<file path="src/rtl/seven_seg_scanner.sv">
// Time-multiplexed common-anode 4-digit seven-segment scanner with frame-coherent digit capture,
// per-digit blink and a frame tick. Optional leading-zero blanking: SEG_LEADING_ZERO_BLANK_EN.
module seven_seg_scanner #(
  parameter int unsigned SCAN_DIV     = 50000,
  parameter int unsigned BLINK_FRAMES = 125
) (
  input  logic        clk,
  input  logic        reset,
  input  logic [15:0] Qdata,
  input  logic [3:0]  blink,
  output logic [3:0]  an_n,
  output logic [6:0]  seg_n,
  output logic        frame_tick
);

  localparam int unsigned PcW = $clog2(SCAN_DIV);
  localparam int unsigned FcW = (BLINK_FRAMES > 1) ? $clog2(BLINK_FRAMES) : 1;
  localparam logic [PcW-1:0] PcLast = PcW'(SCAN_DIV - 1);
  localparam logic [FcW-1:0] FcLast = FcW'(BLINK_FRAMES - 1);

  logic [PcW-1:0] pc_q, pc_d;
  logic [1:0]     idx_q, idx_d;
  logic [FcW-1:0] fc_q, fc_d;
  logic           phase_q, phase_d;
  logic [15:0]    shadow_data_q, shadow_data_d;
  logic [3:0]     shadow_blink_q, shadow_blink_d;
  logic [3:0]     an_n_q, an_n_d;
  logic [6:0]     seg_n_q, seg_n_d;
  logic           frame_tick_q, frame_tick_d;

  logic        load;
  logic        pc_wrap;
  logic        frame_end;
  logic [15:0] cur_data;
  logic [3:0]  cur_blink;
  logic [3:0]  nibble;
  logic        blink_blank;
  logic        zero_blank;
  logic        blank;

  function automatic logic [6:0] decode(input logic [3:0] v);
    logic [6:0] s;
    case (v)
      4'd0:    s = 7'h40;
      4'd1:    s = 7'h79;
      4'd2:    s = 7'h24;
      4'd3:    s = 7'h30;
      4'd4:    s = 7'h19;
      4'd5:    s = 7'h12;
      4'd6:    s = 7'h02;
      4'd7:    s = 7'h78;
      4'd8:    s = 7'h00;
      4'd9:    s = 7'h10;
      default: s = 7'h3F;
    endcase
    return s;
  endfunction

  // Scan position and blink phase
  always_comb begin
    load      = (pc_q == '0) && (idx_q == 2'd0);
    pc_wrap   = (pc_q == PcLast);
    frame_end = pc_wrap && (idx_q == 2'd3);

    pc_d  = pc_wrap ? '0 : pc_q + 1'b1;
    idx_d = pc_wrap ? idx_q + 2'd1 : idx_q;

    fc_d    = fc_q;
    phase_d = phase_q;
    if (frame_end) begin
      if (fc_q == FcLast) begin
        fc_d    = '0;
        phase_d = ~phase_q;
      end else begin
        fc_d = fc_q + 1'b1;
      end
    end
  end

  // Live inputs are used in the load cycle so digit0 appears without an extra cycle of latency.
  always_comb begin
    shadow_data_d  = load ? Qdata : shadow_data_q;
    shadow_blink_d = load ? blink : shadow_blink_q;
    cur_data       = load ? Qdata : shadow_data_q;
    cur_blink      = load ? blink : shadow_blink_q;

    nibble      = cur_data[3:0];
    blink_blank = 1'b0;
    zero_blank  = 1'b0;
    unique case (idx_q)
      2'd0: begin
        nibble      = cur_data[3:0];
        blink_blank = cur_blink[0];
      end
      2'd1: begin
        nibble      = cur_data[7:4];
        blink_blank = cur_blink[1];
`ifdef SEG_LEADING_ZERO_BLANK_EN
        zero_blank  = (cur_data[15:4] == 12'h000);
`endif
      end
      2'd2: begin
        nibble      = cur_data[11:8];
        blink_blank = cur_blink[2];
`ifdef SEG_LEADING_ZERO_BLANK_EN
        zero_blank  = (cur_data[15:8] == 8'h00);
`endif
      end
      2'd3: begin
        nibble      = cur_data[15:12];
        blink_blank = cur_blink[3];
`ifdef SEG_LEADING_ZERO_BLANK_EN
        zero_blank  = (cur_data[15:12] == 4'h0);
`endif
      end
      default: begin
        nibble      = cur_data[3:0];
        blink_blank = 1'b0;
      end
    endcase

    blank = (blink_blank && phase_q) || zero_blank;

    an_n_d       = blank ? 4'b1111 : ~(4'b0001 << idx_q);
    seg_n_d      = blank ? 7'h7F : decode(nibble);
    frame_tick_d = frame_end;
  end

  always_ff @(posedge clk) begin
    if (reset) begin
      pc_q           <= '0;
      idx_q          <= 2'd0;
      fc_q           <= '0;
      phase_q        <= 1'b0;
      shadow_data_q  <= 16'h0000;
      shadow_blink_q <= 4'h0;
      an_n_q         <= 4'b1111;
      seg_n_q        <= 7'h7F;
      frame_tick_q   <= 1'b0;
    end else begin
      pc_q           <= pc_d;
      idx_q          <= idx_d;
      fc_q           <= fc_d;
      phase_q        <= phase_d;
      shadow_data_q  <= shadow_data_d;
      shadow_blink_q <= shadow_blink_d;
      an_n_q         <= an_n_d;
      seg_n_q        <= seg_n_d;
      frame_tick_q   <= frame_tick_d;
    end
  end

  assign an_n       = an_n_q;
  assign seg_n      = seg_n_q;
  assign frame_tick = frame_tick_q;

endmodule

</file>
<file path="config.mk">
export PLATFORM = asap7
export DESIGN_NAME = seven_seg_scanner
export DESIGN_NICKNAME = d
export VERILOG_FILES = /design/src/rtl/seven_seg_scanner.sv
export SDC_FILE = /design/constraint.sdc
export NUM_CORES = 1
export LEC_CHECK = 0
export BUFFER_PORTS_ARGS = -buffer_cell BUFx4_ASAP7_75t_R
export CAP_MARGIN = 20
export CORE_MARGIN = 1
export CORE_UTILIZATION = 28
export CORNER = TC
export CTS_BUF_LIST = BUFx16f_ASAP7_75t_R
export DETAILED_ROUTE_END_ITERATION = 8
export SYNTH_ARGS = -nofsm -noshare
export SYNTH_HDL_FRONTEND = slang
export SYNTH_SLANG_ARGS = --single-unit
</file>
<file path="constraint.sdc">
# times in ps, capacitances in fF
create_clock -name clk -period 340 [get_ports clk]
set_input_delay 0 -clock clk [delete_from_list [all_inputs] [get_ports clk]]
set_output_delay 0 -clock clk [all_outputs]
set_load 2 [all_outputs]
</file>
==> results of run 1 <==
-- layout make-up --
type,instances,area share
clock buffer,9,0.0541
clock inverter,6,0.00629
inverter,30,0.0246
multi-input combinational,198,0.392
sequential,58,0.317
tap,86,0.0470
timing repair buffer,92,0.159
-- worst reg2reg max path, stage delays in order (launching register included) --
cell and delay (ps):
DFFHQNx1 56, BUFx3 27, OR3x1 36, OR2x2 28
OR4x1 38, OR3x2 39, OR4x1 38, OR2x2 27
AO221x1 30, INVx1 9
-- sequential cells by signal, indices dropped and copies added (netlist names), 2 cells and up --
signal / count
shadow_blink_q: 4
idx_q: 2
pc_q: 16
an_n: 4
shadow_data_q: 16
seg_n: 7
fc_q: 7
-- per-layer routing --
metal,share of wire,GRT usage
M2,0.42,0.102
M3,0.47,0.0907
M4,0.057,0.0168
M5,0.050,0.0291
M6,0,0
M7,0,0
-- logic make-up (layout without fill, tap and decap cells) --
group                     after synthesis  after routing  synth area share
DFF                                    58             58             0.427
xor gates and xnor gates                7              7            0.0284
AOI/OAI and AO/OA                      77             77             0.226
and+or+nand+nor                       114            114             0.260
buffers and inverters                  43            137            0.0578
-- final timing paths --
| kind | from | endpoint | slack [ps] | cells past startpoint |
|---|---|---|---|---|
| hold / removal | Qdata[0] | shadow_data_q[0] | 2 | 4 |
| hold reg to reg | shadow_blink_q[3] | shadow_blink_q[3] | 61 | 1 |
| setup / recovery | pc_q[0] | fc_q[6] | -0.9 | 9 |
| setup reg to reg | pc_q[0] | fc_q[6] | -0.9 | 9 |
-- stage by stage --
step | hold slack (ps) | worst slack [ps] | total power [mW] | instance area (sq um)
floorplan | 19.4 | -48.4 | 0.302 | 39.6
global placement | 41.9 | -16.6 | 0.331 | 48.3
detailed placement | 42.2 | -18.6 | 0.331 | 48.3
CTS | 0.161 | 0.281 | 0.611 | 52.6
global route | 1.14 | -7.19 | 0.629 | 53.3
finish | 1.73 | -0.929 | 0.612 | 53.3
-- placed cells by master, fill, tap and decap left out, types with 8 or more instances in the layout --
cell type	instances
AOI211x1	8
OA211x2	16
BUFx16f	9
NAND2x1	29
AO21x1	24
BUFx3	46
OR2x2	19
OR3x1	8
BUFx4	33
AND3x1	23
DFFHQNx1	58
INVx1	32
BUFx2	11
-- power by group --
group | leakage [nW] | internal (mW) | switching, mW
logic | 34.4 | 0.0586 | 0.0469
clock network | 4.89 | 0.185 | 0.0922
registers | 12.9 | 0.223 | 0.00620
-- timing repair --
action,4_1_cts,5_1_grt
setup endpoints to repair,1,10
setup buffers,3,2
endpoints found under the hold margin,21,0
hold buffers,10,0
gates cloned,0,1
pin swaps,3,9
gates resized for setup,1,8
==> results by group, run 1 <==
Detailed routing
  – M4 routed WL: 41 microns
  – Via count: 2824
  – WL final: 716 microns
  – Final ANT Viol Nets: 0
  – Wire length on M2: 299 microns
  – Avg WL per Cell: 1.49 microns
  – Iter 0 DRT Violations: 72
  – Vias per inst: 5.90
  – DRT Pass-1 Iters: 2
  – M3 wire length: 339 microns
  – Remaining DRCs: 0

Place
  – Gpl congestion: 0.517
  – Placed Cells: 448
  – IO buf count: 33
  – Hpwl dp: 538 microns

Timing
  – Skew final: 3.31 ps
  – Minimum clock period: 341 ps
  – RSZ-0062 raised after global routing: yes
  – Final setup vio count: 1
  – Part of the cycle the worst path needs: 1.00
  – Final number of hold-violating endpoints: 0
  – Max_slew headroom: 0.659
  – Measured slew at the worst slew-check pin: 109 ps
  – Total negative slack: -0.929 ps
  – Fin. max-slew vios: 0
  – Max Clk Rate: 2930 MHz
  – Final worst slack: -0.929 ps

Cells and area
  – Filler cells: 655
  – Layout cell share with drive strength beyond 1: 0.433
  – Synth-to-Final Area Change: 34.8%
  – Final core utilization: 0.389
  – Final std cells w/o fill: 479
  – Seq. cell area: 16.9 sq um
  – Final nets: 411
  – Diode count: 0
  – Multi-input gate area: 20.9 sq um

Power
  – Peak supply drop: 2810 uV
  – Static Leak: 52.1 nW
  – Pwr Density: 11500 mW/mm^2

Logic synthesis
  – Post-Syn Instances: 299
  – Count leader, synth: DFFHQNx1
  – Synth top area share: 0.427
  – Register area share after synthesis: 0.427
  – FFs w/ async S/R, synth: 0
  – Synth warn: 1
  – Top post-synthesis cells by area: DFFHQNx1 43%, NAND2x1 7.1%, AND3x1 5.5%, AO21x1 5.5%, OA211x2 4.7%
  – Post-synth top area cell: DFFHQNx1
  – Synth Register Bits: 58
  – Post-synthesis cell type count: 25
  – Post-synth top cells: 58 x DFFHQNx1, 32 x NAND2x1, 30 x INVx1
  – Syn_area_per_cell: 0.132 sq um
  – Synth Flop Type: DFFHQNx1
  – Net count after synthesis: 321
  – Synthesized area: 39.6 sq um

Setup path
  – CP cell instances: BUFx3 -> OR3x1 -> OR2x2 -> OR4x1 -> OR3x2 -> OR4x1 -> OR2x2 -> AO221x1 -> INVx1
  – Worst path buffer plus inverter count: 2
  – Worst EP arrival: 373 ps
  – Crit path capture type: flip-flop
  – CP Launch Type: flip-flop
  – CP max-delay cell: DFFHQNx1
  – CP Data Required Time: 372 ps
  – Top delay family on crit path: simple AND/OR/NAND/NOR gates
  – Worst-path fanout max: 3
  – Critical path class: reg2reg
  – Largest stage delay, worst path: 56 ps

Clock tree
  – CTS tree: done
  – Worst skew pair latency: 47 ps
  – Num CTS Buffers: 9
  – Longest Clk Path Bufs: 2
  – Clk root buf: BUFx16f
  – Worst-path clk slew: 9 ps
  – CTS Sinks: 58
  – Htree depth: 3

Global route
  – Largest net degree at the start of global routing: 18
  – Total track usage: 0.0484
  – Vias in the first global route: 2718
  – Global-route wire length before repair: 1.19 mm
  – Global route overflow: 0

Floorplan
  – Initial Utilization: 0.288
  – Site Rows: 43
  – Io pins: 34
  – Die Height: 13.9 microns
  – Core ar.: 137 sq um
  – Full die area: 193 sq um
  – Die Width: 13.9 microns

Status
  – Outcome: finished, violations left
  – Failing checks: negative setup slack

Min path
  – Min-delay worst type: in2reg

Flow run
  – Max cap viols: 0
Power figures use the tool's default switching activity.
==> run 2, diff against run 1 <==
--- a/config.mk
+++ b/config.mk
@@ -12,6 +12,7 @@
 export CORNER = TC
 export CTS_BUF_LIST = BUFx16f_ASAP7_75t_R
 export DETAILED_ROUTE_END_ITERATION = 8
+export SETUP_SLACK_MARGIN = 10.0
 export SYNTH_ARGS = -nofsm -noshare
 export SYNTH_HDL_FRONTEND = slang
 export SYNTH_SLANG_ARGS = --single-unit
==> constraint.sdc (replaced) <==
# times in ps, capacitances in fF
create_clock -name clk -period 380 [get_ports clk]
set_input_delay 0 -clock clk [delete_from_list [all_inputs] [get_ports clk]]
set_output_delay 0 -clock clk [all_outputs]
set_load 2 [all_outputs]
==> run 2 against run 1 <==
The flow now finishes without violations. Power shrank 5.2%. Via count shrank 5.9%. Sequential power shrank 10%. Highest routed layer unchanged. Global-route usage shrank 0.36 points. Clock power grew 5%. Clock-buffer cell count grew 2. Die area is the same. Clock skew grew 0.29 ps.
==> results by group, run 2 (synthesis results as in run 1) <==
Power
  – Static Leak: 47.3 nW (was 52.1 nW)
  – Pwr Density: 11400 mW/mm^2 (was 11500 mW/mm^2)
  – Final Total Pwr: 580 uW (was 612 uW)
  – Peak supply drop: 3180 uV (was 2810 uV)

Clock tree
  – Longest Clk Path Bufs: 2 (unchanged)
  – Htree depth: 3 (unchanged)
  – Worst skew pair latency: 47 ps (about the same)
  – CTS tree: done (unchanged)
  – Num CTS Buffers: 9 (unchanged)
  – Worst-path clk slew: 10 ps (was 9 ps)
  – CTS Sinks: 58 (unchanged)
  – Clk root buf: BUFx16f (unchanged)

Flow run
  – Max cap viols: 0 (unchanged)

Place
  – Dpl ws: 15.7 ps (was -18.6 ps)
  – Placed Cells: 418 (was 448)
  – IO buf count: 33 (unchanged)
  – Hpwl dp: 506 microns (was 538 microns)
  – Area after DPL: 45.7 sq um (was 48.3 sq um)
  – Gpl congestion: 0.548 (was 0.517)

Setup path
  – R2r startpoint: pc_q[2] (was pc_q[0])
  – CP Launch Type: flip-flop (unchanged)
  – Crit path capture type: flip-flop (unchanged)
  – Crit path from: pc_q[2] (was pc_q[0])
  – Worst-path fanout max: 4 (was 3)
  – CP Data Required Time: 413 ps (was 372 ps)
  – Critical path class: reg2reg (unchanged)
  – Worst EP arrival: 388 ps (was 373 ps)

Floorplan
  – Io pins: 34 (unchanged)
  – Site Rows: 43 (unchanged)
  – Die Width: 13.9 microns (unchanged)
  – Initial Utilization: 0.288 (unchanged)
  – Core ar.: 137 sq um (unchanged)
  – Die Height: 13.9 microns (unchanged)
  – Full die area: 193 sq um (unchanged)

Cells and area
  – Final nets: 377 (was 411)
  – Diode count: 0 (unchanged)
  – Seq. cell area: 16.9 sq um (unchanged)
  – Highest-count cells in the layout ignoring fill and taps: 58 x DFFHQNx1, 33 x BUFx4, 31 x NAND2x1 (was 58 x DFFHQNx1, 46 x BUFx3, 33 x BUFx4)
  – Multi-input gate area: 20.8 sq um (was 20.9 sq um)
  – Synth-to-Final Area Change: 28.4% (was 34.8%)
  – Commonest non-fill, non-tap cell in the layout: DFFHQNx1 (unchanged)
  – Largest regs: pc_q x16, shadow_data_q x16 (unchanged)
  – Design area: 50.8 sq um (was 53.3 sq um)
  – Final std cells w/o fill: 446 (was 479)
  – Layout cell share with drive strength beyond 1: 0.375 (was 0.433)
  – Final core utilization: 0.370 (was 0.389)
  – Filler cells: 636 (was 655)

Detailed routing
  – Avg WL per Cell: 1.53 microns (was 1.49 microns)
  – Vias per inst: 5.96 (was 5.90)
  – Final ANT Viol Nets: 0 (unchanged)
  – WL final: 681 microns (was 716 microns)
  – Via count: 2656 (was 2824)
  – DRT Pass-1 Iters: 4 (was 2)
  – Iter 0 DRT Violations: 55 (was 72)
  – Remaining DRCs: 0 (unchanged)

Timing
  – Final number of hold-violating endpoints: 0 (unchanged)
  – Max Clk Rate: 2820 MHz (was 2930 MHz)
  – RSZ-0062 raised after global routing: no (was yes)
  – Fin. max-slew vios: 0 (unchanged)
  – Skew final: 3.60 ps (was 3.31 ps)
  – Final hold slack: 1.13 ps (was 1.73 ps)
  – Measured slew at the worst slew-check pin: 110 ps (was 109 ps)
  – Total negative slack: 0 ps (was -0.929 ps)
  – Max_slew headroom: 0.656 (was 0.659)
  – Final worst slack: 25.1 ps (was -0.929 ps)
  – Minimum clock period: 355 ps (was 341 ps)
  – Final setup vio count: 0 (was 1)
  – Part of the cycle the worst path needs: 0.934 (was 1.00)

Status
  – Outcome: complete, no violations (was finished, violations left)

Global route
  – Vias in the first global route: 2508 (was 2718)
  – Global route overflow: 0 (unchanged)
  – Total track usage: 0.0448 (was 0.0484)
  – Global-route wire length before repair: 1.11 mm (was 1.19 mm)
  – Largest net degree at the start of global routing: 18 (unchanged)

Min path
  – Hold path start: Qdata[8] (was Qdata[0])
  – Min-delay worst type: in2reg (unchanged)
## run 2: cell count changes in the layout (fill, tap and decap cells not counted), moves of 2 or more
| cell | change |
|---|---|
| BUFx16f | +2 |
| NAND2x1 | +2 |
| NAND2x2 | -2 |
| BUFx6f | -2 |
| BUFx2 | -2 |
| INVx1 | -2 |
| BUFx3 | -30 |
## run 2: layout make-up
| class | instances | share of cell area |
|---|---|---|
| Sequential cell | 58 | 0.333 |
| Clock inverter | 5 | 0.00717 |
| Clock buffer | 11 | 0.0694 |
| Inverter | 30 | 0.0258 |
| Multi-Input combinational cell | 198 | 0.409 |
| Tap cell | 86 | 0.0494 |
| Timing Repair Buffer | 58 | 0.107 |
## run 2: timing repair
action | 4_1_cts | 5_1_grt
resized for setup | 0 | 4
endpoints found under the hold margin | 21 | 0
setup endpoints to repair | 0 | 6
setup buffers | 0 | 3
hold buffers | 9 | 0
## run 2: report_power, final
group          internal (mW)  switching, mW  leakage [nW]
Combinational         0.0432         0.0382          28.4
Clock                  0.202         0.0901          6.01
Sequential             0.199        0.00644          12.9
Total                  0.445          0.135          47.3
## run 2: worst paths after layout
kind / to / slack, ps / cells past startpoint
worst max-delay path: pc_q[15] / 25 / 8
worst min-delay path: shadow_data_q[8] / 1 / 4
worst max register to register: pc_q[15] / 25 / 8
worst min register to register: shadow_blink_q[0] / 61 / 1
## run 2: worst max-delay path, cell delays in order (launching register included)
cell      delay [ps]
DFFHQNx1          64
OR5x1             56
OR4x1             39
OR3x1             34
OR3x1             33
OR3x1             34
OR2x2             28
XOR2x2            33
AND2x2            19
## run 2: layer usage
layer / vias up / routed length (microns) / global-route usage
M1: 1149 / - / -
M2: 1376 / 299 / 0.104
M3: 110 / 311 / 0.0808
M4: 21 / 39 / 0.0152
M5: 0 / 30 / 0.0216
M6: 0 / 0 / 0
M7: - / 0 / 0
==> run 3, diff against run 2 <==
--- a/config.mk
+++ b/config.mk
@@ -7,11 +7,14 @@
 export LEC_CHECK = 0
 export BUFFER_PORTS_ARGS = -buffer_cell BUFx4_ASAP7_75t_R
 export CAP_MARGIN = 20
+export CORE_ASPECT_RATIO = 0.7
 export CORE_MARGIN = 1
-export CORE_UTILIZATION = 28
+export CORE_UTILIZATION = 58
 export CORNER = TC
 export CTS_BUF_LIST = BUFx16f_ASAP7_75t_R
 export DETAILED_ROUTE_END_ITERATION = 8
+export GPL_ROUTABILITY_DRIVEN = 0
+export PLACE_DENSITY = 0.81
 export SETUP_SLACK_MARGIN = 10.0
 export SYNTH_ARGS = -nofsm -noshare
 export SYNTH_HDL_FRONTEND = slang
==> run 3 against run 2 <==
Global-route usage is 4.4 points higher. Worst setup slack worse by 8.8 ps. Wire length is 2.1% higher. Critical path depth stayed put. Register-to-register slack worse by 9 ps.
==> results by group, run 3 (synthesis results as in run 1) <==
Status
  – Outcome: complete, no violations (unchanged)

Floorplan
  – Die Width: 11.9 microns (was 13.9 microns)
  – Full die area: 106 sq um (was 193 sq um)
  – Core ar.: 66.3 sq um (was 137 sq um)
  – Io pins: 34 (unchanged)
  – Initial Utilization: 0.597 (was 0.288)
  – Die Height: 8.91 microns (was 13.9 microns)
  – Site Rows: 25 (was 43)

Detailed routing
  – Final ANT Viol Nets: 0 (unchanged)
  – DRT Pass-1 Iters: 2 (was 4)
  – WL final: 695 microns (was 681 microns)
  – M3 wire length: 313 microns (was 311 microns)
  – Iter 0 DRT Violations: 55 (unchanged)
  – Wire length on M2: 295 microns (was 299 microns)
  – Via count: 2811 (was 2656)
  – Remaining DRCs: 0 (unchanged)
  – Avg WL per Cell: 1.70 microns (was 1.53 microns)
  – Vias per inst: 6.86 (was 5.96)
  – M4 routed WL: 71 microns (was 39 microns)
  – Highest metal used: M5 (unchanged)

Setup path
  – Crit path capture type: flip-flop (unchanged)
  – Worst path buffer plus inverter count: 0 (unchanged)
  – CP cell instances: OR5x1 -> OR4x1 -> OR3x1 -> OR3x1 -> OR3x1 -> OR2x2 -> XOR2x2 -> AND2x2 (unchanged)
  – CP Launch Type: flip-flop (unchanged)
  – CP max-delay cell: DFFHQNx1 (unchanged)
  – Cell mode on critical path: OR3x1 (unchanged)
  – Worst EP arrival: 396 ps (was 388 ps)
  – Worst-path fanout max: 4 (unchanged)
  – Top delay family on crit path: simple AND/OR/NAND/NOR gates (unchanged)
  – Critical path class: reg2reg (unchanged)
  – CP Data Required Time: 413 ps (about the same)
  – Largest stage delay, worst path: 62 ps (was 64 ps)

Power
  – Switch Pwr: 132 uW (was 135 uW)
  – Clock share of power: 0.500 (was 0.504)
  – Static Leak: 46.9 nW (was 47.3 nW)
  – Switching Share: 0.230 (was 0.232)
  – Final Total Pwr: 575 uW (was 580 uW)
  – Internal: 443 uW (was 445 uW)
  – Comb power frac: 0.143 (was 0.141)
  – Pwr Density: 11600 mW/mm^2 (was 11400 mW/mm^2)
  – Peak supply drop: 4410 uV (was 3180 uV)
  – Sequential share of power: 0.357 (was 0.355)

Cells and area
  – Synth-to-Final Area Change: 24.9% (was 28.4%)
  – Layout cell share with drive strength beyond 1: 0.367 (was 0.375)
  – Filler cells: 309 (was 636)
  – Design area: 49.4 sq um (was 50.8 sq um)
  – Commonest non-fill, non-tap cell in the layout: DFFHQNx1 (unchanged)
  – Highest-count cells in the layout ignoring fill and taps: 58 x DFFHQNx1, 33 x BUFx4, 32 x NAND2x1 (was 58 x DFFHQNx1, 33 x BUFx4, 31 x NAND2x1)
  – Seq. cell area: 16.9 sq um (unchanged)
  – Diode count: 0 (unchanged)
  – Largest regs: pc_q x16, shadow_data_q x16 (unchanged)
  – Final nets: 378 (was 377)
  – Multi-input gate area: 20.5 sq um (was 20.8 sq um)
  – Final core utilization: 0.745 (was 0.370)

Timing
  – Final number of hold-violating endpoints: 0 (unchanged)
  – Max Clk Rate: 2750 MHz (was 2820 MHz)
  – RSZ-0062 raised after global routing: no (unchanged)
  – Part of the cycle the worst path needs: 0.957 (was 0.934)
  – Minimum clock period: 364 ps (was 355 ps)
  – Final worst slack: 16.3 ps (was 25.1 ps)
  – Max_slew headroom: 0.652 (was 0.656)
  – Skew final: 4.88 ps (was 3.60 ps)
  – Fin. max-slew vios: 0 (unchanged)
  – Final setup vio count: 0 (unchanged)
  – Measured slew at the worst slew-check pin: 111 ps (was 110 ps)
  – Final hold slack: 0.886 ps (was 1.13 ps)

Place
  – Area after DPL: 44.8 sq um (was 45.7 sq um)
  – Hpwl dp: 508 microns (was 506 microns)
  – Dpl ws: 17.6 ps (was 15.7 ps)
  – IO buf count: 33 (unchanged)

Clock tree
  – Worst-path clk slew: 10 ps (about the same)
  – CTS Sinks: 58 (unchanged)
  – CTS tree: done (unchanged)
  – Num CTS Buffers: 9 (unchanged)
  – Longest Clk Path Bufs: 2 (unchanged)
  – Clk root buf: BUFx16f (unchanged)
  – Worst skew pair latency: 48 ps (was 47 ps)
  – Htree depth: 3 (unchanged)

Global route
  – Global-route wire length before repair: 1.18 mm (was 1.11 mm)
  – Global route overflow: 0 (unchanged)
  – Largest net degree at the start of global routing: 19 (was 18)
  – Total track usage: 0.0887 (was 0.0448)
  – Vias in the first global route: 2690 (was 2508)

Min path
  – Min-delay worst type: in2reg (unchanged)

Flow run
  – Max cap viols: 0 (unchanged)
[run 3: cell types whose count changed in the layout (fill, tap and decap cells not counted), sizes merged]
cell | before | now
BUF | 69 | 70
INV | 35 | 34
[run 3: cell type report]
class	instances	area share
multi-input cells	198	0.414
flip-flops and latches	58	0.342
repair buffers	59	0.111
clock buffers	11	0.0714
well taps	50	0.0295
inverters	30	0.0265
clock inverters	4	0.00501
[run 3: routing by layer]
metal / vias up / GRT usage
M7: - / 0
M6: 0 / 0
M5: 0 / 0.0196
M4: 23 / 0.0465
M3: 160 / 0.161
M2: 1477 / 0.207
M1: 1151 / -
[run 3: path summary, 6_finish.rpt]
check,cells past startpoint,slack [ps],startpoint,end
worst max-delay path,8,16,pc_q[2],pc_q[15]
worst min-delay path,4,0.9,Qdata[1],shadow_data_q[1]
worst max register to register,8,16,pc_q[2],pc_q[15]
worst min register to register,1,62,shadow_blink_q[3],shadow_blink_q[3]
[run 3: worst register-to-register path: stages, from the launching register on]
cell	delay (ps)
DFFHQNx1	62
OR5x1	55
OR4x1	44
OR3x1	35
OR3x1	35
OR3x1	38
OR2x2	29
XOR2x2	33
AND2x2	19
[run 3: power groups by stage]
stage               clock network [mW]  registers [mW]  logic, mW
floorplan                            0           0.209     0.0618
global placement                     0           0.209     0.0788
detailed placement                   0           0.209     0.0797
CTS                              0.289           0.206     0.0817
global route                     0.296           0.206     0.0864
finish                           0.288           0.205     0.0825
[run 3: repair_timing]
| action | in CTS | in global routing |
|---|---|---|
| hold buffers | 9 | 0 |
| resized for setup | 0 | 1 |
| setup endpoints to repair | 0 | 3 |
| setup buffers | 0 | 2 |
| hold endpoints to repair | 21 | 0 |
[run 3: per-stage QoR]
stage	std cells	TNS (ps)
after floorplan	299	-8.62
after global placement	384	0
after detailed placement	384	0
after CTS	408	0
after global routing	410	0
final	410	0
